==> src/rtl/instr_fetch_buffer_if.sv <==
// Bus bundle for the instruction fetch buffer: memory req/ack side, the
// decode-side valid/ready stream, and the redirect request.
interface instr_fetch_buffer_if #(
    parameter int ADDR_W = 8,
    parameter int DATA_W = 16
);
    logic              mem_req;
    logic [ADDR_W-1:0] mem_addr;
    logic              mem_ack;
    logic [DATA_W-1:0] mem_rdata;
    logic              instr_valid;
    logic [DATA_W-1:0] instr;
    logic [ADDR_W-1:0] instr_pc;
    logic              instr_ready;
    logic              redirect;
    logic [ADDR_W-1:0] redirect_pc;

    // master: the fetch buffer itself
    modport master (
        output mem_req, mem_addr,
        input  mem_ack, mem_rdata,
        output instr_valid, instr, instr_pc,
        input  instr_ready, redirect, redirect_pc
    );

    // slave: memory model plus consumer / redirect source
    modport slave (
        input  mem_req, mem_addr,
        output mem_ack, mem_rdata,
        input  instr_valid, instr, instr_pc,
        output instr_ready, redirect, redirect_pc
    );
endinterface

==> src/rtl/instr_fetch_buffer.sv <==
// Instruction fetch buffer: walks fetch_pc through instruction memory with a
// single outstanding req/ack transaction and queues {pc, word} pairs in a
// small first-word-fall-through FIFO for the decode stage.
//
// state | meaning
// IDLE  | no request outstanding; issue when a FIFO slot is free
// WAIT  | request at mem_addr outstanding, its slot is reserved
// DROP  | request outstanding but flushed by redirect; its data is discarded
module instr_fetch_buffer #(
    parameter int ADDR_W = 8,
    parameter int DATA_W = 16,
    parameter int DEPTH  = 4
) (
    input  logic                 clk,
    input  logic                 reset,
    instr_fetch_buffer_if.master bus
);
    localparam int PTR_W = (DEPTH > 1) ? $clog2(DEPTH) : 1;
    localparam int CNT_W = $clog2(DEPTH + 1);
    localparam logic [CNT_W-1:0] FULL = CNT_W'(DEPTH);

    typedef enum logic [1:0] {IDLE, WAIT, DROP} state_t;

    state_t            state;
    state_t            state_next;
    logic [ADDR_W-1:0] fetch_pc;
    logic [ADDR_W-1:0] fetch_pc_next;
    logic [ADDR_W-1:0] addr_q;
    logic [ADDR_W-1:0] addr_next;
    logic [CNT_W-1:0]  count;
    logic [CNT_W-1:0]  count_ack;
    logic [PTR_W-1:0]  wr_ptr;
    logic [PTR_W-1:0]  rd_ptr;
    logic [DATA_W-1:0] data_mem [DEPTH];
    logic [ADDR_W-1:0] pc_mem   [DEPTH];
    logic              valid;
    logic              flush;
    logic              pop;
    logic              push;

    assign valid = (count != '0);
    assign flush = bus.redirect;
    // A pop coinciding with a redirect is swallowed by the flush.
    assign pop   = valid && bus.instr_ready && !flush;
    // Occupancy after an accepted word lands; a slot was reserved, so no overflow.
    assign count_ack = count + CNT_W'(1) - CNT_W'(pop);

    // Fetch state, fetch pointer and the held request address.
    always_ff @(posedge clk or negedge reset) begin
        if (!reset) begin
            state    <= IDLE;
            fetch_pc <= '0;
            addr_q   <= '0;
        end else begin
            state    <= state_next;
            fetch_pc <= fetch_pc_next;
            addr_q   <= addr_next;
        end
    end

    // Next-state, next fetch address and push decision.
    always_comb begin
        state_next    = state;
        fetch_pc_next = fetch_pc;
        addr_next     = addr_q;
        push          = 1'b0;
        case (state)
            IDLE: begin
                if (!flush && (count < FULL)) begin
                    state_next = WAIT;
                    addr_next  = fetch_pc;
                end
            end
            WAIT: begin
                if (flush) begin
                    state_next = bus.mem_ack ? IDLE : DROP;
                end else if (bus.mem_ack) begin
                    push          = 1'b1;
                    fetch_pc_next = fetch_pc + ADDR_W'(1);
                    if (count_ack < FULL) begin
                        addr_next = fetch_pc + ADDR_W'(1);
                    end else begin
                        state_next = IDLE;
                    end
                end
            end
            DROP: begin
                if (bus.mem_ack) begin
                    state_next = IDLE;
                end
            end
            default: state_next = IDLE;
        endcase
        if (flush) begin
            fetch_pc_next = bus.redirect_pc;
        end
    end

    // FIFO storage, pointers and occupancy; redirect empties it.
    always_ff @(posedge clk or negedge reset) begin
        if (!reset) begin
            count  <= '0;
            wr_ptr <= '0;
            rd_ptr <= '0;
            for (int i = 0; i < DEPTH; i++) begin
                data_mem[i] <= '0;
                pc_mem[i]   <= '0;
            end
        end else if (flush) begin
            count  <= '0;
            wr_ptr <= '0;
            rd_ptr <= '0;
        end else begin
            if (push) begin
                data_mem[wr_ptr] <= bus.mem_rdata;
                pc_mem[wr_ptr]   <= fetch_pc;
                wr_ptr           <= wr_ptr + PTR_W'(1);
            end
            if (pop) begin
                rd_ptr <= rd_ptr + PTR_W'(1);
            end
            case ({push, pop})
                2'b10:   count <= count + CNT_W'(1);
                2'b01:   count <= count - CNT_W'(1);
                default: count <= count;
            endcase
        end
    end

    assign bus.mem_req     = (state != IDLE);
    assign bus.mem_addr    = addr_q;
    assign bus.instr_valid = valid;
    assign bus.instr       = data_mem[rd_ptr];
    assign bus.instr_pc    = pc_mem[rd_ptr];
endmodule
==> src/flat_wrapper.sv <==
// flat-port wrapper written by rule: the top's interface ports become plain ports
module instr_fetch_buffer_flat 
#(
    parameter int ADDR_W = 8,
    parameter int DATA_W = 16,
    parameter int DEPTH  = 4
)
  (clk, reset, bus_mem_req, bus_mem_addr, bus_mem_ack, bus_mem_rdata, bus_instr_valid, bus_instr, bus_instr_pc, bus_instr_ready, bus_redirect, bus_redirect_pc);
  instr_fetch_buffer_if #(.ADDR_W(ADDR_W), .DATA_W(DATA_W)) bus_i ();
  input  logic clk;
  input  logic reset;
  output wire logic [$bits(bus_i.mem_req)-1:0] bus_mem_req;
  output wire logic [$bits(bus_i.mem_addr)-1:0] bus_mem_addr;
  input wire logic [$bits(bus_i.mem_ack)-1:0] bus_mem_ack;
  input wire logic [$bits(bus_i.mem_rdata)-1:0] bus_mem_rdata;
  output wire logic [$bits(bus_i.instr_valid)-1:0] bus_instr_valid;
  output wire logic [$bits(bus_i.instr)-1:0] bus_instr;
  output wire logic [$bits(bus_i.instr_pc)-1:0] bus_instr_pc;
  input wire logic [$bits(bus_i.instr_ready)-1:0] bus_instr_ready;
  input wire logic [$bits(bus_i.redirect)-1:0] bus_redirect;
  input wire logic [$bits(bus_i.redirect_pc)-1:0] bus_redirect_pc;
  assign bus_mem_req = bus_i.mem_req;
  assign bus_mem_addr = bus_i.mem_addr;
  assign bus_i.mem_ack = bus_mem_ack;
  assign bus_i.mem_rdata = bus_mem_rdata;
  assign bus_instr_valid = bus_i.instr_valid;
  assign bus_instr = bus_i.instr;
  assign bus_instr_pc = bus_i.instr_pc;
  assign bus_i.instr_ready = bus_instr_ready;
  assign bus_i.redirect = bus_redirect;
  assign bus_i.redirect_pc = bus_redirect_pc;
  instr_fetch_buffer #(.ADDR_W(ADDR_W), .DATA_W(DATA_W), .DEPTH(DEPTH)) u_core (.clk(clk), .reset(reset), .bus(bus_i));
endmodule
==> config.mk <==
export PLATFORM = asap7
export DESIGN_NAME = instr_fetch_buffer_flat
export DESIGN_NICKNAME = d
export VERILOG_FILES = /design/src/rtl/instr_fetch_buffer_if.sv /design/src/rtl/instr_fetch_buffer.sv /design/src/flat_wrapper.sv
export SDC_FILE = /design/constraint.sdc
export NUM_CORES = 1
export LEC_CHECK = 0
export BUFFER_PORTS_ARGS = -buffer_cell BUFx4_ASAP7_75t_R
export CORE_MARGIN = 1
export CORE_UTILIZATION = 60
export CORNER = WC
export CTS_CLUSTER_SIZE = 10
export DETAILED_ROUTE_END_ITERATION = 8
export HOLD_SLACK_MARGIN = 6.0
export PLACE_DENSITY = 0.82
export SETUP_SLACK_MARGIN = 5.0
export SYNTH_ARGS = -nofsm -noshare
export SYNTH_HDL_FRONTEND = slang
export SYNTH_SLANG_ARGS = --single-unit
==> constraint.sdc <==
# times in ps, capacitances in fF
create_clock -name clk -period 530 [get_ports clk]
set_input_delay 106 -clock clk [delete_from_list [all_inputs] [get_ports clk]]
set_output_delay 106 -clock clk [all_outputs]
set_load 0.5 [all_outputs]
; ---- After elaboration in Yosys (flattened, before gate mapping)
; Cells that the tools add are included.
[op_classes]
add_sub_neg = 6
n_lt_le_gt_ge = 5
n_eq_ne = 11
muxes = 36
n_bitwise = 3
n_reduce_logical = 18
[op_table]
columns = operator, count
row1 = two-way mux 8 bit, 10
row2 = bitwise mux 64 bit, 1
row3 = two-way mux 16 bit, 3
row4 = binary-select mux 16 bit (select 2 bit), 1
row5 = bitwise mux 32 bit, 1
row6 = demux 16 bit (select 2 bit), 1
row7 = two-way mux 2 bit, 10
row8 = binary-select mux 8 bit (select 2 bit), 1
row9 = demux 8 bit (select 2 bit), 1
row10 = case mux 8 bit (2 select lines), 1
row11 = nonzero test 2 bit, 6
row12 = adder 8 x 1 -> 8 bit (second input constant), 1
row13 = >= comparator 3 bit (second input constant), 2
row14 = less-than comparator 3 bit (second input constant), 2
row15 = != test 2 bit (second input constant), 3
row16 = != test 3 bit (second input constant), 2
row17 = NOT 2 -> 3 bit, 2
row18 = case mux 2 bit (3 select lines), 1
row19 = case mux 3 bit (2 select lines), 1
row20 = nonzero test 3 bit, 2
row21 = AND reduction 5 bit, 1
row22 = adder 2 x 1 -> 2 bit (second input constant), 2
row23 = == test 2 x 1 -> 1 bit (second input constant), 2
row24 = == test 2 bit (second input constant), 2
row25 = 13 further kinds, 20
[word_totals]
ff_bits = 121
input_bits = 29
output_inout_bits = 34
word_cells = 93

; ---- Logic depth before layout (Yosys ltp)
; Gate-level depths: netlist of the first run.
[logic_depth]
depth_word = 9
depth_mapped = 8
mapped_depth_nobuf = 5

; ---- Least setup slack after synthesis of the first run
; Ideal clock, no wire load.
[synth_path]
path_type = flip-flop to flip-flop
startpoint = reg u_core.state[1]
endpoint = reg u_core.pc_mem[13] in the netlist's numbering
setup_ps = 34.1
arrival_ps = 402.0
required_time_ps = 495.9
setup_slack_ps = 93.9
path_stages_with_launch = 9
n_path_buf = 3
synth_period_minus_slack_ps = 436.1
path_cell_list = DFFASRHQNx1 -> INVx2 -> OR4x1 -> BUFx3 -> OR3x1 -> BUFx6f -> BUFx12f -> NAND2x1 -> OA21x2
[synth_via]
elab_chain_len = 3
[synth_rtl]
columns = element, line
row1 = from (decl), instr_fetch_buffer.sv:24  ; state_t state;
row2 = from (signal assigned), instr_fetch_buffer.sv:55  ; state <= state_next;
row3 = == test 2 x 1 -> 1 bit, instr_fetch_buffer.sv:67  ; case (state)
row4 = two-way mux 1 bit, instr_fetch_buffer.sv:67
row5 = AND reduction 2 bit (no source line), n/a
row6 = "to (signal, indexed assignment)", instr_fetch_buffer.sv:116  ; pc_mem[wr_ptr] <= fetch_pc;
row7 = to (decl), instr_fetch_buffer.sv:35  ; logic [ADDR_W-1:0] pc_mem [DEPTH];
; No other way between the ends.
; A chain may end at the register's enable or synchronous reset.

; ---- Worst setup path after layout of the first run
[layout_path]
startpoint = reg u_core.rd_ptr[1]
endpoint = out bus_instr_pc[1]
[layout_via]
elab_chain_len = 4
[layout_rtl]
columns = element, line
row1 = from (decl), instr_fetch_buffer.sv:33  ; logic [PTR_W-1:0] rd_ptr;
row2 = from (signal assigned), instr_fetch_buffer.sv:120  ; rd_ptr <= rd_ptr + PTR_W'(1);
row3 = NOT 2 -> 3 bit (implied by the code), instr_fetch_buffer.sv:134  ; assign bus.instr_pc = pc_mem[rd_ptr];
row4 = binary-select mux 8 bit (select 2 bit), instr_fetch_buffer.sv:134
row5 = two-way mux 8 bit (implied by the code) (2 in series), instr_fetch_buffer.sv:134
row6 = to (decl), flat_wrapper.sv:18  ; output wire logic [$bits(bus_i.instr_pc)-1:0] bus_instr_pc;
; No other way between the ends. The select of a mux whose other input is x is not followed.

==> run metrics, run 1 <==
drt drc=0; post-route ant nets=0; die width=14.5 microns; fraction of layout cells with a size suffix above 1=28.5%; # diodes=0; area delta synth->final=20.5%; Crit path largest cell delay=88 ps; DR vias=6668; CP max stage cell=DFFASRHQNx1; Root Driver=BUFx4; initial DRC count=193; Synth Cell Area=94.1 sq um; Finish-stage setup viols=24; detailed placer's ending HPWL=1.22 mm; flop2flop setup slack=47 ps; Commonest cells post-synth=AO21x1 (135), DFFASRHQNx1 (121), INVx1 (72), NAND2x1 (62), NOR2x1 (59); critical path's top delay family=buffers and inverters; FF-to-FF path depth=5; ys flop type=DFFASRHQNx1; crit path time final=546 ps; Overall Power=0.000735 W; Tot GR Track Use=11.0%; via density per instance=6.99; CTS tree=built; number of buffers and inverters on the critical path=3; CTS buffer count=17; Total Neg Setup Slack=-292 ps; WL/cell=1.97 microns; max_cap viols=0; pwr/cell area=6480 nW/um^2; critical path class=reg2out; final hold viol count=0; CP endpoint kind=primary output; Async SR Flop Fraction=100%; Slew headroom=21.5%; Port Buf Inserts=62; CP startpoint kind=flip-flop; Seq cells post-synth=121; Ports=63; Clock Tree Buf Depth=2; Syn Area/Cell=0.141 sq um; Final Max Tran Viols=0; nets=879; part of the Yosys area used for sequential elements=48.7%; dpl ws=25.6 ps; first-pass GRT wire length=3.00 mm; final period utilization=103%; Synth top area share=48.7%; post-synthesis cell count=668; Ys Warns=1; top post-synthesis cells by area=DFFASRHQNx1 (49%), AO21x1 (13%), NAND2x1 (5.8%); Clock Latency Late Sink=124 ps; clk_skew=10.0 ps; arrival time worst endpoint=440 ps; vias in the first global route=6251; chip height=14.5 microns; Core Area=155 sq um; CP required=424 ps; leading area contributor after synthesis=DFFASRHQNx1; violated checks=negative setup slack; GR Overflow Total=0; top-count cell post-synth=AO21x1; unrepaired setup endpoints after global routing=yes; Initial Util=60.7%; Leak Pwr=1210 nW; routability cong.=0.550; fmax=1.83 GHz; CP cell instances=BUFx6f > BUFx16f > NAND2x1 > OA211x2 > AO21x1 > BUFx4f; largest fanout on the critical path=8; number of clock sinks=121; placed inst area=106 sq um; clock slew at reported path FFs=20 ps; Unique masters post-synth=31; Die ar.=211 sq um; worst reg2reg startpoint=u_core.state[0]$_DFFE_PN0P_; outcome=finished with violations; DRT Pass-1 Iters=4; Core Rows=46; Worst-Margin Slew=251 ps; Hold Path Class=in2async; H-tree depth=4; reg-to-reg critical path endpoint=u_core.bus.mem_addr[5]$_DFFE_PN0P_; Worst Slack Setup Final=-15.9 ps; largest net degree at the start of global routing=72; drt total wl=1.88 mm; Peak VDD IR=0.00212 V; final instance area=113 sq um
==> worst register-to-register path, delay by kind of cell (launching register included) <==
kind,cells,stage delay (ps)
flip-flops,1,115
AO/OA/AOI/OAI,2,123
buffers and inverters,2,134
AND/OR/NAND/NOR,1,77
==> worst max-delay path by stage <==
stage                                       from                                  to  slack, ps  cells after the start
floorplan            u_core.state[1]$_DFFE_PN0P_       u_core.pc_mem[13]$_DFFE_PN0P_         94                      8
global placement                    bus_redirect  u_core.bus.mem_addr[7]$_DFFE_PN0P_         43                      6
detailed placement                  bus_redirect  u_core.bus.mem_addr[5]$_DFFE_PN0P_         26                      6
CTS                 u_core.rd_ptr[1]$_DFFE_PN0P_                        bus_instr[8]        -14                      6
global route        u_core.rd_ptr[1]$_DFFE_PN0P_                        bus_instr[8]        -30                      6
finish              u_core.rd_ptr[1]$_DFFE_PN0P_                     bus_instr_pc[1]        -16                      6
==> cell families (layout without fill, tap and decap cells) <==
group / count (synthesis) / in the layout / synth area share (%)
compound gates: 220 / 220 / 23.1
simple gates: 195 / 195 / 18.6
buf+inv: 122 / 196 / 7.87
flops: 121 / 121 / 48.7
xor+xnor: 9 / 9 / 1.55
other cells: 1 / 121 / 0.0465
==> registers in the layout, indices dropped and copies added, names as in the netlist <==
signal and flops:
u_core.data_mem 64, u_core.pc_mem 32, u_core.bus.mem_addr 8, u_core.fetch_pc 8
u_core.count 3, u_core.rd_ptr 2, u_core.state 2, u_core.wr_ptr 2
==> metal layers <==
metal / global-route usage [%] / routed length [microns] / vias to the layer above
M4: 3.00 / 221 / 52
M1: - / - / 2444
M6: 0 / 0 / 0
M5: 2.68 / 41 / 0
M3: 23.3 / 979 / 479
M7: 0 / 0 / -
M2: 24.5 / 641 / 3693
==> stage by stage <==
step           hold WS [ps]  cells  util, %
2_1_floorplan          77.8    788        -
3_5_place_dp            102    916     68.5
6_report               11.5    954     73.2
3_3_place_gp            101    916     68.5
5_1_grt                13.5    954     73.2
4_1_cts                19.9    952     72.4
==> cell usage in the layout, fill, tap and decap left out, types with 7 or more instances in the layout <==
master and n:
AND2x2 38, AND3x1 7, AO21x1 135, AOI211x1 9
BUFx10 18, BUFx2 24, BUFx4 52, BUFx4f 10
DFFASRHQNx1 121, INVx1 71, NAND2x1 56, NOR2x1 59
OA211x2 26, OA21x2 33, OR3x1 14, TIEHIx1 121
XNOR2x2 7
==> power breakdown <==
group,leakage (nW),internal [W],switching (W),total (W)
Combinational,822,0.000149,0.0000968,0.000247
Clock,94.2,0.000139,0.0000787,0.000218
Sequential,290,0.000235,0.0000340,0.000270
==> cell type report <==
cell class                 instances  area [sq um]
multi-input combinational        424          41.1
clock inverter                     1        0.0729
fill                             751          41.6
clock buffer                      30          4.78
timing repair buffer              90          10.2
tie                              121          5.29
inverter                          75          3.34
tap                               92          2.68
sequential                       121          45.9
==> repair_timing <==
action / in CTS / in global routing
gates resized for setup: 26 / 22
endpoints found under the hold margin: 0 / 0
hold buffers: 0 / 0
pin swaps: 0 / 1
setup buffers: 1 / 0
setup endpoints to repair: 24 / 24
gates cloned: 4 / 2
(Power assumes the default switching activity.)
==> run 2, diff against run 1 <==
GPL_ROUTABILITY_DRIVEN = 0   (was not set)
RECOVER_POWER = 100   (was not set)
==> run 2 against run 1 <==
Against the previous run: the run ends with max-slew violations, negative setup slack unresolved; cell count did not move; via count grew 0.18%; sequential power about the same; sequential cell count did not move; first-iteration DRC count down 2.6%; sequential share of layout area rose by 0.17 points; global-route usage is the same; critical path type unchanged; critical endpoint is now bus_instr[5]; largest cell class unchanged; highest routed layer unchanged.
==> run metrics, run 2 (same netlist as run 1, synthesis figures left out) <==
outcome=finished with violations; violated checks=max-slew violations, negative setup slack; CTS buffer count=17; Finish-stage setup viols=24; Hold Path Class=in2reg; arrival time worst endpoint=439 ps; CTS tree=built; Hold Startpoint=bus_mem_rdata[12]; CP startpoint kind=flip-flop; drt total wl=1.88 mm; Ports=63; reg-to-reg critical path endpoint=u_core.data_mem[54]$_DFFE_PN0P_; via density per instance=7.00; Worst-Margin Slew=508 ps; # diodes=0; first-pass GRT wire length=3.00 mm; Overall Power=0.000734 W; Hold Path Cell Cnt=2; final hold viol count=0; detailed placer's ending HPWL=1.22 mm; Worst Slack Setup Final=-14.8 ps; max_cap viols=0; biggest regs=u_core.data_mem: 64 flops, u_core.pc_mem: 32 flops; Finished Core Util=72.9%; Root Driver=BUFx4; chip height=14.5 microns; max FFs per register=64; unrepaired setup endpoints after global routing=yes; flop2flop setup slack=9 ps; CP required=424 ps; die width=14.5 microns; nets=879; number of clock sinks=121; FF-to-FF path depth=6; Final Max Tran Viols=72; GR Overflow Total=0; CP endpoint kind=primary output; worst setup path start=u_core.rd_ptr[1]$_DFFE_PN0P_; fmax=1.84 GHz; DR vias=6680; Core Rows=46; area delta synth->final=20.0%; hold_buf cts=0; Clock Tree Buf Depth=2; final period utilization=103%; Initial Util=60.7%; Slew headroom=-58.8%; fraction of layout cells with a size suffix above 1=28.3%; hold endpoint=u_core.data_mem[28]$_DFFE_PN0P_; crit path time final=545 ps; Core Area=155 sq um; Clock Latency Late Sink=124 ps; most common cell after layout, fill and taps aside=AO21x1; Leak Pwr=1190 nW; post-route ant nets=0; DRT Pass-1 Iters=5; Die ar.=211 sq um; WL/cell=1.97 microns; dpl ws=25.6 ps; H-tree depth=4; largest fanout on the critical path=8; Largest Register=u_core.data_mem; commonest non-fill, non-tap cells in the layout=AO21x1 (135), DFFASRHQNx1 (121), TIEHIx1 (121); initial DRC count=188; Tot GR Track Use=11.0%; clock slew at reported path FFs=20 ps; Port Buf Inserts=62; largest net degree at the start of global routing=72; Total Neg Setup Slack=-275 ps; critical path class=reg2out; clk_skew=10.2 ps; pwr/cell area=6500 nW/um^2; worst reg2reg startpoint=u_core.state[0]$_DFFE_PN0P_; vias in the first global route=6251; Peak VDD IR=0.00212 V; drt drc=0
-- run 2: routing by layer --
layer  vias up  routed length (microns)  global-route usage, %
M7           -                        0                      0
M6           0                        0                      0
M5           0                       41                   2.68
M4          53                      221                   3.00
M3         485                      973                   23.3
M2        3698                      641                   24.5
M1        2444                        -                      -
-- run 2: worst max-delay path, cell delays in order, from the launching register on --
cell and delay, ps:
DFFASRHQNx1 88, BUFx6f 48, BUFx6f 40, NAND2x1 13
OA211x2 53, AO21x1 34, BUFx4 40
-- run 2: cell type report --
type	count	area, sq um
Clock buffer	30	4.78
Clock inverter	1	0.0729
Fill cell	761	42.0
Inverter	75	3.31
Multi-Input combinational cell	424	40.9
Sequential cell	121	45.9
Tap cell	92	2.68
Tie cell	121	5.29
Timing Repair Buffer	90	9.97
-- run 2: report_power, final --
part | leakage, nW | internal, W | total, W | switching [W]
clock network | 94.2 | 0.000139 | 0.000218 | 0.0000783
logic | 807 | 0.000149 | 0.000246 | 0.0000966
registers | 290 | 0.000235 | 0.000270 | 0.0000338
total | 1190 | 0.000524 | 0.000734 | 0.000209
-- run 2: timing repair --
action                     CTS  global route
cloned                       4             2
gates resized for setup     26            22
setup endpoints to repair   24            24
setup buffers                1             0
pin swaps                    0             1
-- run 2: worst max-delay path by stage --
stage	slack [ps]	end
2_1_floorplan	94	u_core.pc_mem[13]$_DFFE_PN0P_
3_3_place_gp	43	u_core.bus.mem_addr[7]$_DFFE_PN0P_
3_5_place_dp	26	u_core.bus.mem_addr[5]$_DFFE_PN0P_
4_1_cts	-14	bus_instr[8]
5_1_grt	-30	bus_instr[8]
6_report	-15	bus_instr[5]
-- run 2: per-stage QoR --
step	hold slack (ps)	instance area [sq um]	std cells
3_3_place_gp	101	106	916
6_report	30.8	113	954
4_1_cts	19.9	112	952
3_5_place_dp	102	106	916
2_1_floorplan	77.8	99.3	788
5_1_grt	22.1	113	954
==> run 3, diff against run 2 <==
REMOVE_ABC_BUFFERS = 1   (was not set)
clock period = 520 ps   (was 530 ps; I/O delays follow)
==> run 3 against run 2 <==
Against the previous run: the run still ends with max-slew violations, negative setup slack unresolved; register-to-register slack got worse by 9 ps; critical endpoint is now bus_instr[3]; clock power rose by 6%; via count increased by 0.40%; first-iteration DRC count down 11%; critical path type unchanged; die area did not move.
==> run metrics, run 3 (same netlist as run 1, synthesis figures left out) <==
Largest Register=u_core.data_mem; Core Area=155 sq um; fraction of layout cells with a size suffix above 1=27.9%; most common cell after layout, fill and taps aside=AO21x1; detailed placer's ending HPWL=1.21 mm; Hold Path Class=in2reg; placed inst area=106 sq um; Core Rows=46; fmax=1.83 GHz; CP startpoint kind=flip-flop; CP endpoint kind=primary output; first-pass GRT wire length=3.10 mm; clk_skew=6.93 ps; H-tree depth=4; largest fanout on the critical path=16; Finish-stage setup viols=24; number of clock sinks=121; drt drc=0; pwr/cell area=6680 nW/um^2; commonest non-fill, non-tap cells in the layout=AO21x1 (135), DFFASRHQNx1 (121), TIEHIx1 (121); M2 GRT Util=25.7%; Hold WS=29.0 ps; Clock Latency Late Sink=121 ps; Hold Startpoint=bus_mem_rdata[1]; Tot GR Track Use=11.4%; die width=14.5 microns; M4 Use GR=2.54%; violated checks=max-slew violations, negative setup slack; CTS tree=built; largest net degree at the start of global routing=61; final instance area=113 sq um; critical path class=reg2out; biggest regs=u_core.data_mem: 64 flops, u_core.pc_mem: 32 flops; Clock Tree Buf Depth=2; chip height=14.5 microns; drt total wl=1.93 mm; max_cap viols=0; M4 Wirelength=214 microns; Overall Power=0.000753 W; WL M3=1.04 mm; Die ar.=211 sq um; Slew headroom=-32.2%; via density per instance=7.01; crit path time final=546 ps; Top Usage Layer GRT=M2; area delta synth->final=19.7%; outcome=finished with violations; Worst-Margin Slew=423 ps; CP required=416 ps; nets=881; final period utilization=105%; Peak VDD IR=0.00229 V; max FFs per register=64; Ports=63; WL/cell=2.02 microns; clock slew at reported path FFs=20 ps; CTS buffer count=17; post-route ant nets=0; Leak Pwr=1180 nW; DRT Pass-1 Iters=4; final hold viol count=0; Final Max Tran Viols=61; worst setup path start=u_core.rd_ptr[1]$_DFFE_PN0P_; unrepaired setup endpoints after global routing=yes; Root Driver=BUFx4; Worst Slack Setup Final=-26.1 ps; hold_buf cts=0; # diodes=0; M2 wire length=643 microns; Port Buf Inserts=62; M3 global-route usage=24.7%; arrival time worst endpoint=442 ps; initial DRC count=167; GR Overflow Total=0; worst reg2reg startpoint=u_core.state[0]$_DFFE_PN0P_; DR vias=6707; Initial Util=60.7%; vias in the first global route=6331; Non-Filler Instances=957; placed insts=916
[run 3: critical path, cell delays in order (launching register included)]
cell and delay, ps:
DFFASRHQNx1 88, BUFx6f 43, BUFx10 50, NOR2x1 25, AO21x1 36, AO21x1 30, BUFx4 39
[run 3: power breakdown]
group	leakage [nW]	total [W]	switching, W	internal [W]
combinational	791	0.000250	0.0000989	0.000150
sequential	290	0.000272	0.0000316	0.000240
clock	99.7	0.000231	0.0000794	0.000151
[run 3: through the flow]
stage               setup TNS (ps)  setup slack, ps  utilization [%]
finish                        -519            -26.1             72.7
global route                 -1040            -41.2             72.7
CTS                           -480            -23.8             72.5
detailed placement               0             41.5             68.5
global placement                 0             54.2             68.5
floorplan                   -12905             -333                -
[run 3: layout make-up]
type                       count  area, sq um
sequential                   121         45.9
fill                         781         42.3
multi-input combinational    424         40.7
timing repair buffer          92         9.64
tie                          121         5.29
clock buffer                  32         5.13
inverter                      75         3.31
tap                           92         2.68
[run 3: per-layer routing]
metal / vias to the layer above / part of all wire [%]
M1: 2448 / -
M2: 3732 / 33
M3: 473 / 54
M4: 54 / 11
M5: 0 / 2.1
M6: 0 / 0
M7: - / 0
[run 3: final timing paths]
kind                                                        end  slack, ps  cells past startpoint
worst max-delay path                               bus_instr[3]        -26                      6
worst min-delay path            u_core.data_mem[33]$_DFFE_PN0P_         29                      2
worst max register to register  u_core.data_mem[15]$_DFFE_PN0P_        0.7                      5
worst min register to register   u_core.data_mem[9]$_DFFE_PN0P_        102                      2
max in group asynchronous           u_core.count[0]$_DFFE_PN0P_        137                      2
min in group asynchronous       u_core.data_mem[19]$_DFFE_PN0P_         80                      1
[run 3: timing repair]
item	in CTS	in global routing
setup endpoints to repair	24	25
gates cloned	3	2
setup buffers	1	3
resized for setup	21	4
